**src/rtl/ram_fifo_ctrl_pkg.sv**
```systemverilog
// Shared definitions for the RAM-backed FIFO controller: FSM state encodings.
package ram_fifo_ctrl_pkg;

  typedef enum logic {
    ST_IDLE    = 1'b0,
    ST_RD_WAIT = 1'b1
  } fifo_state_e;

endpackage

```
**src/rtl/ram_fifo_ctrl.sv**
```systemverilog
// FIFO controller driving a single-port synchronous RAM (1-cycle read latency) with one output register.
// Optional watermark output max_level is enabled by defining RAM_FIFO_WATERMARK_EN.
//
// state      | meaning
// ST_IDLE    | port free; a read is issued whenever the RAM holds words and the output slot can take one
// ST_RD_WAIT | read in flight; RAM data_out is captured into rd_data this cycle, port free for a write
module ram_fifo_ctrl
  import ram_fifo_ctrl_pkg::*;
#(
  parameter int DEPTH = 4,
  parameter int WIDTH = 8
) (
  input  logic             clk,
  input  logic             rst,
  input  logic             wr_valid,
  output logic             wr_ready,
  input  logic [WIDTH-1:0] wr_data,
  output logic             rd_valid,
  input  logic             rd_ready,
  output logic [WIDTH-1:0] rd_data,
  output logic [DEPTH+1:0] level,
  output logic             ram_enable,
  output logic             ram_wr_en,
  output logic [DEPTH-1:0] ram_address,
  output logic [WIDTH-1:0] ram_data_in,
  input  logic [WIDTH-1:0] ram_data_out
`ifdef RAM_FIFO_WATERMARK_EN
  ,
  output logic [DEPTH+1:0] max_level
`endif
);

  localparam logic [DEPTH:0]   MEM_FULL  = {1'b1, {DEPTH{1'b0}}};
  localparam logic [DEPTH:0]   COUNT_ONE = {{DEPTH{1'b0}}, 1'b1};
  localparam logic [DEPTH-1:0] PTR_ONE   = {{(DEPTH-1){1'b0}}, 1'b1};

  fifo_state_e      state;
  logic [DEPTH-1:0] wr_ptr;
  logic [DEPTH-1:0] rd_ptr;
  logic [DEPTH:0]   mem_count;
  logic             rd_issue;
  logic             wr_fire;

  // Reads own the port; gating with rst keeps the RAM idle while reset is held.
  assign rd_issue = !rst && (state == ST_IDLE) && (mem_count != '0) && (!rd_valid || rd_ready);
  assign wr_ready = !rst && !rd_issue && (mem_count != MEM_FULL);
  assign wr_fire  = wr_valid && wr_ready;

  assign ram_enable  = rd_issue || wr_fire;
  assign ram_wr_en   = wr_fire;
  assign ram_address = rd_issue ? rd_ptr : wr_ptr;
  assign ram_data_in = wr_data;

  assign level = {1'b0, mem_count}
               + {{(DEPTH+1){1'b0}}, (state == ST_RD_WAIT)}
               + {{(DEPTH+1){1'b0}}, rd_valid};

  always_ff @(posedge clk or posedge rst) begin
    if (rst) begin
      state     <= ST_IDLE;
      wr_ptr    <= '0;
      rd_ptr    <= '0;
      mem_count <= '0;
      rd_valid  <= 1'b0;
      rd_data   <= '0;
    end else begin
      if (wr_fire)
        wr_ptr <= wr_ptr + PTR_ONE;
      if (rd_issue)
        rd_ptr <= rd_ptr + PTR_ONE;

      case ({wr_fire, rd_issue})
        2'b10:   mem_count <= mem_count + COUNT_ONE;
        2'b01:   mem_count <= mem_count - COUNT_ONE;
        default: mem_count <= mem_count;
      endcase

      if (rd_valid && rd_ready)
        rd_valid <= 1'b0;

      case (state)
        ST_IDLE: begin
          if (rd_issue)
            state <= ST_RD_WAIT;
        end
        ST_RD_WAIT: begin
          // refill wins over a same-cycle consume
          rd_data  <= ram_data_out;
          rd_valid <= 1'b1;
          state    <= ST_IDLE;
        end
        default: state <= ST_IDLE;
      endcase
    end
  end

`ifdef RAM_FIFO_WATERMARK_EN
  always_ff @(posedge clk or posedge rst) begin
    if (rst)
      max_level <= '0;
    else if (level > max_level)
      max_level <= level;
  end
`endif

endmodule

```
**config.mk**
```make
export PLATFORM = ihp-sg13g2
export DESIGN_NAME = ram_fifo_ctrl
export DESIGN_NICKNAME = d
export VERILOG_FILES = /design/src/rtl/ram_fifo_ctrl_pkg.sv /design/src/rtl/ram_fifo_ctrl.sv
export SDC_FILE = /design/constraint.sdc
export NUM_CORES = 1
export LEC_CHECK = 0
export BUFFER_PORTS_ARGS = -buffer_cell sg13g2_buf_2
export CAP_MARGIN = 20
export CORE_MARGIN = 17
export CORE_UTILIZATION = 50
export CTS_CLUSTER_DIAMETER = 120
export CTS_CLUSTER_SIZE = 6
export DETAILED_ROUTE_END_ITERATION = 12
export GPL_TIMING_DRIVEN = 0
export HOLD_SLACK_MARGIN = 0.05
export MAX_ROUTING_LAYER = Metal4
export PLACE_DENSITY = 0.81
export RECOVER_POWER = 50
export SLEW_MARGIN = 20
export SYNTH_ARGS = -nofsm -noshare
export SYNTH_HDL_FRONTEND = slang
export SYNTH_SLANG_ARGS = --single-unit
```
**constraint.sdc**
```tcl
create_clock -name clk -period 1.5 [get_ports clk]
set_input_delay 0.225 -clock clk [delete_from_list [all_inputs] [get_ports clk]]
set_output_delay 0.225 -clock clk [all_outputs]
set_load 0.02 [all_outputs]
```
-- After elaboration in Yosys (flattened, before gate mapping)
Cells that the tools add are included.
Widths: inputs -> output; s select.
- bitwise logic cells: 1
- reduce and logical (&&, ||, !) cells: 15
- eq/ne operators: 3
- $add $sub $neg: 6
- mux-type cells: 6
- operators with widths (cell ; count):
    $pmux 5 s2 ; 1
    $add 4x1->4 const B ; 2
    $logic_and 1x1->1 ; 7
    $add 5x1->6 ; 1
    $add 6x1->6 ; 1
    $add 5x1->5 const B ; 1
    $ne 5x5->1 const B ; 1
    $reduce_bool 5->1 ; 1
    $sub 5x1->5 const B ; 1
    $mux 4 ; 1
    $reduce_bool 2->1 ; 2
    $logic_not 1->1 ; 3
    $mux 1 ; 3
    $eq 2x1->1 const B ; 1
    $eq 2x2->1 const B ; 1
    $logic_or 1x1->1 ; 2
    $pmux 1 s2 ; 1
    $not 1->1 ; 1
- register bits after elaboration: 23
- input port bits: 20
- logic and storage cells: 37

-- Logic depth before layout (Yosys ltp)
Gate-level depths: netlist of the first run.
- depth after elaboration: 10
- gate-level depth with buffers: 6

-- Least setup slack after synthesis of the first run
No wires, ideal clock.
- kind: reg2reg
- start: register mem_count[2]
- end: register wr_ptr[3]
- period minus slack after synthesis: 1.252 ns
- data arrival time: 1.130 ns
- setup time: 0.122 ns
- slack: 0.248 ns
- stages on the path, launching flop included: 7
- data required time: 1.378 ns
- cells stage by stage: dfrbpq_1 buf_8 nor4_2 nor3_2 nor4_2 nand4_1 xnor2_1
- longest elaborated chain between the ends: 7
- RTL lines (what ; RTL line ; RTL):
    from (decl) ; ram_fifo_ctrl.sv:40 ; logic [DEPTH:0] mem_count;
    from (signal assigned) ; ram_fifo_ctrl.sv:73 ; 2'b10: mem_count <= mem_count + COUNT_ONE;
    from (signal assigned) ; ram_fifo_ctrl.sv:74 ; 2'b01: mem_count <= mem_count - COUNT_ONE;
    from (signal assigned) ; ram_fifo_ctrl.sv:75 ; default: mem_count <= mem_count;
    $reduce_bool 5->1 ; ram_fifo_ctrl.sv:45 ; assign rd_issue = !rst && (state == ST_IDLE) && (mem_count != '0) && (!rd_valid || rd_ready);
    $logic_and 1x1->1 (2 in series) ; ram_fifo_ctrl.sv:45 ;
    $logic_not 1->1 ; ram_fifo_ctrl.sv:46 ; assign wr_ready = !rst && !rd_issue && (mem_count != MEM_FULL);
    $logic_and 1x1->1 ; ram_fifo_ctrl.sv:46 ;
    $logic_and 1x1->1 * ; ram_fifo_ctrl.sv:46 ;
    $logic_and 1x1->1 * ; ram_fifo_ctrl.sv:47 ; assign wr_fire = wr_valid && wr_ready;
    named net ram_wr_en ; ram_fifo_ctrl.sv:23 ; output logic ram_wr_en,
    to (signal assigned) ; ram_fifo_ctrl.sv:68 ; wr_ptr <= wr_ptr + PTR_ONE;
    to (decl) ; ram_fifo_ctrl.sv:38 ; logic [DEPTH-1:0] wr_ptr;
The timed path passes the listed nets; every way through them passes the cells marked *.
A chain may end at the register's enable or synchronous reset.

-- Final worst setup path of the first run
- start: register mem_count[0]
- end: output level[4]
- longest elaborated chain between the ends: 2
- RTL lines (what ; RTL line ; RTL):
    $add 5x1->6 ; ram_fifo_ctrl.sv:55 ; + {{(DEPTH+1){1'b0}}, (state == ST_RD_WAIT)}
    $add 6x1->6 ; ram_fifo_ctrl.sv:56 ; + {{(DEPTH+1){1'b0}}, rd_valid};
    to (decl) ; ram_fifo_ctrl.sv:21 ; output logic [DEPTH+1:0] level,
No other way between the ends.

==> results.py, run 1 <==
metrics = {
    "layout": {
        "fin_util_pct": 65.39,
        "drive_above_1_share_pct": 34.08,
        "layout_common_cells": "buf_2 (43), buf_1 (27), dfrbpq_1 (18)",
        "syn2layout_area_growth_pct": 25.63,
        "fillers": 210,
        "antenna_cells": 0,
        "layout_commonest_cell": "buf_2",
        "nNetsFinal": 200,
    },
    "route": {
        "routedWlPerCell_um": 25.06,
        "first_pass_iters": 6,
        "drc": 0,
        "wl_metal4_um": 139,
        "routed_wl_mm": 4.485,
        "routed-wl-metal3_mm": 1.969,
        "drt_iter0_markers": 67,
        "viasPerCell": 5.715,
        "wl_metal2_mm": 2.376,
        "vias": 1023,
        "ant_nets": 0,
    },
    "timing": {
        "setup_violations": 0,
        "holdWs_ns": 0.2161,
        "fin_crit_ns": 1.417,
        "slew_viol_final": 0,
        "min_period_over_period_pct": 94.48,
        "fmax_mhz": 705.6,
        "tightest_slew_ns": 0.2314,
        "drv_fanout": 0,
        "skew_ns": 0.01188,
        "maxSlewHeadroom_pct": 90.77,
        "hold_viol": 0,
    },
    "logic_synthesis": {
        "avgSynthCellArea_sq_um": 18.93,
        "ys_seq_area_share_pct": 50.86,
        "synthCells": 117,
        "synth-compound-area-share_pct": 3.356,
        "synth_cell_types": 25,
        "ys_seq_elements": 23,
        "synth_xor_area_share_pct": 11.79,
        "muxShareOfSynthArea_pct": 11.63,
        "syn_area_sq_um": 2215,
        "synth-main-ff-cell": "dfrbpq_1",
        "synth_warnings": 1,
        "synth_nets": 137,
        "synth-simple-area-share_pct": 16.13,
        "synth_comb_area_leader": "simple AND/OR/NAND/NOR gates",
    },
    "setup_path": {
        "end_kind": "primary output",
        "worstPathRequired_ns": 1.27,
        "critPathMaxFanout": 8,
        "cp_data_arrival_time_ns": 1.19,
        "crit_path_start_kind": "register",
        "worstSetupPathType": "register to primary output",
    },
    "power": {
        "clkPwrFrac_pct": 7.6,
        "swShare_pct": 31.49,
        "p_int_mw": 1.789,
        "p_per_area_nw_per_um2": 938.6,
        "power_frac_seq_pct": 52.3,
        "p_comb_share_pct": 40.1,
        "p_sw_uw": 822.8,
        "leakagePower_nw": 109.7,
        "ir_drop_uv": 7254,
    },
    "grt": {
        "overflow": 0,
        "track_usage_pct": 8.880,
        "grt_pass1_vias": 1041,
        "grt_max_degree": 9,
        "grt_pass1_wl_mm": 6.696,
        "antenna_found_initial": 0,
    },
    "run": {
        "cap_violations": 0,
    },
    "place": {
        "hpwl_mm": 3.335,
        "io_buffers": 41,
        "gp_congestion": 0.7400,
    },
    "clock_network": {
        "cts_buffer_depth": 2,
        "cts.sinks": 23,
        "path_clk_slew_ns": 0.07,
        "hold_buffers": 0,
        "tritoncts": "built",
        "cts_buffers": 5,
        "htree_levels": 2,
        "insertion_delay_ns": 0.21,
        "cts-root-buf": "buf_2",
    },
    "min_path": {
        "worst_hold_path_type": "input pin to register",
    },
    "floorplan": {
        "ioPinCount": 50,
        "die_area_sq_um": 10110,
        "num_rows": 17,
        "start_util_pct": 52.05,
        "tapCellCount": 0,
        "dieWidth_um": 100.6,
        "die_y_um": 100.6,
        "core_sq_um": 4257,
    },
    "status": {
        "outcome": "complete, no violations",
    },
}
[cell families after synthesis]
group / after synthesis
buffers and inverters: 18
AND/OR/NAND/NOR: 36
multiplexers: 14
XOR/XNOR: 18
AO/OA/AOI/OAI: 8
flip-flops: 23
[cell usage after synthesis (2+ instances only)]
library cell	n	area (sq um)
o21ai_1	3	27.22
dfrbpq_1	23	1127
nand4_1	4	43.55
xnor2_1	16	232.2
mux2_1	12	217.7
nand2b_1	4	36.29
buf_1	10	72.58
xor2_1	2	29.03
a21oi_1	4	36.29
nand3_1	6	54.43
nor2_1	6	43.55
nand2_1	7	50.80
mux2_2	2	39.92
nor4_2	2	43.55
inv_1	6	32.66
[final cells by class]
class / count / area (sq um) / share of cell area, %
plain buffers: 12 / 107.1 / 3.846
clock buffers: 5 / 45.36 / 1.630
clock inverters: 1 / 5.443 / 0.1956
inverters: 6 / 32.66 / 1.173
multi-input cells: 76 / 970.7 / 34.88
flip-flops and latches: 23 / 1136 / 40.81
repair buffers: 56 / 486.3 / 17.47
[what timing repair did]
item,4_1_cts,5_1_grt
gates resized for setup,5,12
pin swaps,2,4
setup endpoints to repair,8,10
setup buffers,5,3
[through the flow]
step	setup TNS, ns	setup slack [ns]	cells	total power [mW]	instance area (sq um)
floorplan	0	0.2479	117	2.005	2215
CTS	0	0.007767	176	2.584	2743
detailed placement	0	0.03424	165	2.360	2638
finish	0	0.08277	179	2.612	2783
global placement	0	0.1275	158	2.314	2587
global route	-0.02516	-0.008358	179	2.752	2783
[final timing paths]
kind                            cells past startpoint  slack (ns)       startpoint    endpoint
min in group asynchronous                           3        0.38              rst   wr_ptr[3]
worst min-delay path                                2        0.22  ram_data_out[6]  rd_data[6]
worst max register to register                      8        0.14     mem_count[0]   wr_ptr[3]
max in group asynchronous                           5        0.53              rst   rd_ptr[3]
worst max-delay path                                7        0.08     mem_count[0]    level[4]
worst min register to register                      1        0.29        rd_ptr[3]   rd_ptr[3]
[power by group through the flow]
| stage | clock (mW) | sequential [mW] | combinational (mW) |
|---|---|---|---|
| 5_1_grt | 0.229 | 1.39 | 1.13 |
| 6_report | 0.198 | 1.37 | 1.05 |
| 2_1_floorplan | 0 | 1.38 | 0.621 |
| 3_5_place_dp | 0 | 1.37 | 0.991 |
| 4_1_cts | 0.202 | 1.36 | 1.02 |
| 3_3_place_gp | 0 | 1.35 | 0.960 |
[state kept, by name, summed over array words and instances, names as in the netlist]
signal	cells
rd_valid	1
state	1
wr_ptr	4
mem_count	5
rd_data	8
rd_ptr	4
[critical path: stages (launching register included)]
cell and delay, ns:
dfrbpq_1 0.21, buf_2 0.10, buf_4 0.12, nor2_1 0.05, nor2_2 0.09, nand4_1 0.17
xnor2_1 0.13, buf_2 0.11
[metal layers]
metal	share of wire, %	track usage (%)	vias to the layer above
Metal4	3.1	0	0
Metal1	-	-	534
Metal5	0	-	-
Metal3	44	8.746	35
Metal2	53	17.94	454
Power figures use the tool's default switching activity.
==> inputs of run 2 (changes only) <==
--- a/config.mk
+++ b/config.mk
@@ -9,6 +9,7 @@
 export CAP_MARGIN = 20
 export CORE_MARGIN = 17
 export CORE_UTILIZATION = 50
+export CTS_BUF_LIST = sg13g2_buf_8 sg13g2_buf_16
 export CTS_CLUSTER_DIAMETER = 120
 export CTS_CLUSTER_SIZE = 6
 export DETAILED_ROUTE_END_ITERATION = 12
@@ -17,6 +18,7 @@
 export MAX_ROUTING_LAYER = Metal4
 export PLACE_DENSITY = 0.81
 export RECOVER_POWER = 50
+export SKIP_CTS_REPAIR_TIMING = 1
 export SLEW_MARGIN = 20
 export SYNTH_ARGS = -nofsm -noshare
 export SYNTH_HDL_FRONTEND = slang
==> run 2 against run 1 <==
  * Sequential share of layout area decreased by 0.54 points
  * Clock power increased by 100%
  * Hold slack better by 0.060 ns
  * Core utilization up 0.34 points
  * Combinational power decreased by 5%
  * Power rose by 5.4%
  * Register-to-register slack improved by 0.06 ns
  * Highest routed layer unchanged
  * Design area is 0.52% higher
==> results.py, run 2 (same netlist as run 1, synthesis figures left out) <==
metrics = {
    "status": {
        "outcome": "complete, no violations",
    },
    "place": {
        "hpwl_mm": 3.335,
        "gp_congestion": 0.7400,
        "pre_cts_slack_ns": 0.03424,
        "io_buffers": 41,
    },
    "grt": {
        "grt_max_degree": 9,
        "antenna_found_initial": 0,
        "grt_pass1_wl_mm": 6.508,
        "track_usage_pct": 8.521,
        "overflow": 0,
        "grt_pass1_vias": 1025,
    },
    "timing": {
        "slew_viol_final": 0,
        "maxSlewHeadroom_pct": 91.06,
        "drv_fanout": 0,
        "skew_ns": 0.002187,
        "fmax_mhz": 718.7,
        "rsz0062_at_grt": "false",
        "setup_violations": 0,
        "fin_ws_ns": 0.1085,
        "hold_viol": 0,
        "fin_crit_ns": 1.391,
        "min_period_over_period_pct": 92.76,
        "tightest_slew_ns": 0.2240,
    },
    "route": {
        "drt_iter0_markers": 64,
        "ant_nets": 0,
        "routedWlPerCell_um": 24.52,
        "wl_metal2_mm": 2.312,
        "routed-wl-metal3_mm": 1.863,
        "drc": 0,
        "first_pass_iters": 4,
        "routed_wl_mm": 4.316,
        "wl_metal4_um": 140,
        "vias": 992,
        "viasPerCell": 5.636,
    },
    "setup_path": {
        "end_kind": "primary output",
        "cp_data_arrival_time_ns": 1.17,
        "crit_path_start_kind": "register",
        "critPathMaxFanout": 8,
        "worstSetupPathType": "register to primary output",
        "worstPathRequired_ns": 1.27,
    },
    "layout": {
        "largestRegisters": "rd_data (8), mem_count (5)",
        "drive_above_1_share_pct": 25.00,
        "layout_common_cells": "buf_1 (35), buf_2 (28), dfrbpq_1 (23)",
        "nNetsFinal": 197,
        "seqCellArea_sq_um": 1127,
        "fin_util_pct": 65.73,
        "antenna_cells": 0,
        "syn2layout_area_growth_pct": 26.29,
        "layout_commonest_cell": "buf_1",
        "largest_reg_flops": 8,
        "regMostFlops": "rd_data",
        "multi_input_comb_area_sq_um": 968.9,
        "fillers": 214,
    },
    "clock_network": {
        "path_clk_slew_ns": 0.03,
        "htree_levels": 2,
        "cts_buffer_depth": 2,
        "insertion_delay_ns": 0.14,
        "cts.sinks": 23,
        "tritoncts": "built",
        "cts-root-buf": "buf_8",
        "cts_buffers": 5,
    },
    "power": {
        "p_per_area_nw_per_um2": 984.2,
        "ir_drop_uv": 4759,
        "leakagePower_nw": 109.4,
        "total_power_mw": 2.754,
    },
    "min_path": {
        "worst_hold_path_type": "input pin to register",
    },
    "floorplan": {
        "die_y_um": 100.6,
        "core_sq_um": 4257,
        "dieWidth_um": 100.6,
        "ioPinCount": 50,
        "tapCellCount": 0,
        "num_rows": 17,
        "die_area_sq_um": 10110,
        "start_util_pct": 52.05,
    },
    "run": {
        "cap_violations": 0,
    },
}
-- run 2: cell types whose count changed in the layout (fill, tap and decap cells not counted) --
cell | before | now
dfrbpq_1 | 18 | 23
nand2_2 | 2 | 0
buf_1 | 27 | 35
buf_4 | 2 | 1
dfrbpq_2 | 5 | 0
buf_8 | 1 | 6
nand2_1 | 5 | 7
nand2b_2 | 0 | 1
nand2b_1 | 4 | 3
buf_2 | 43 | 28
-- run 2: routing by layer --
metal	vias to the layer above	share of wire, %	GRT usage [%]
Metal4	0	3.2	0.04983
Metal5	-	0	-
Metal2	429	54	16.39
Metal3	34	43	8.971
Metal1	529	-	-
-- run 2: layout make-up --
| type | instances | share of cell area (%) |
|---|---|---|
| clock inverter | 1 | 0.1946 |
| timing repair buffer | 53 | 15.76 |
| clock buffer | 5 | 4.215 |
| sequential | 23 | 40.27 |
| buffer | 12 | 3.761 |
| multi-input combinational | 76 | 34.63 |
| inverter | 6 | 1.167 |
-- run 2: critical path, stage by stage (launching register included) --
cell and delay (ns):
dfrbpq_1 0.21, nor2_2 0.10, nand2_1 0.12, a21oi_2 0.09, buf_1 0.11, buf_4 0.13
mux2_1 0.17, buf_2 0.10
-- run 2: path summary, 6_finish.rpt --
check	from	to	slack [ns]	cells past startpoint
worst max-delay path	state	ram_address[2]	0.11	7
worst min register to register	rd_ptr[3]	rd_ptr[3]	0.28	1
worst min-delay path	ram_data_out[3]	rd_data[3]	0.28	2
max in group asynchronous	rst	rd_ptr[2]	0.47	5
worst max register to register	mem_count[0]	wr_ptr[2]	0.20	9
min in group asynchronous	rst	wr_ptr[3]	0.48	3
-- run 2: stage by stage --
| step | std cells | instance area, sq um | setup TNS, ns | hold WS, ns |
|---|---|---|---|---|
| after floorplan | 117 | 2215 | 0 | 0.2600 |
| after global placement | 158 | 2587 | 0 | 0.2691 |
| after detailed placement | 165 | 2638 | 0 | 0.2765 |
| after CTS | 171 | 2762 | -0.3368 | 0.2717 |
| after global routing | 176 | 2798 | 0 | 0.2736 |
| final | 176 | 2798 | 0 | 0.2763 |
-- run 2: report_power, final --
part	switching, mW	internal (mW)	total (mW)
sequential	0.158	1.21	1.36
combinational	0.516	0.477	0.993
clock	0.149	0.248	0.397
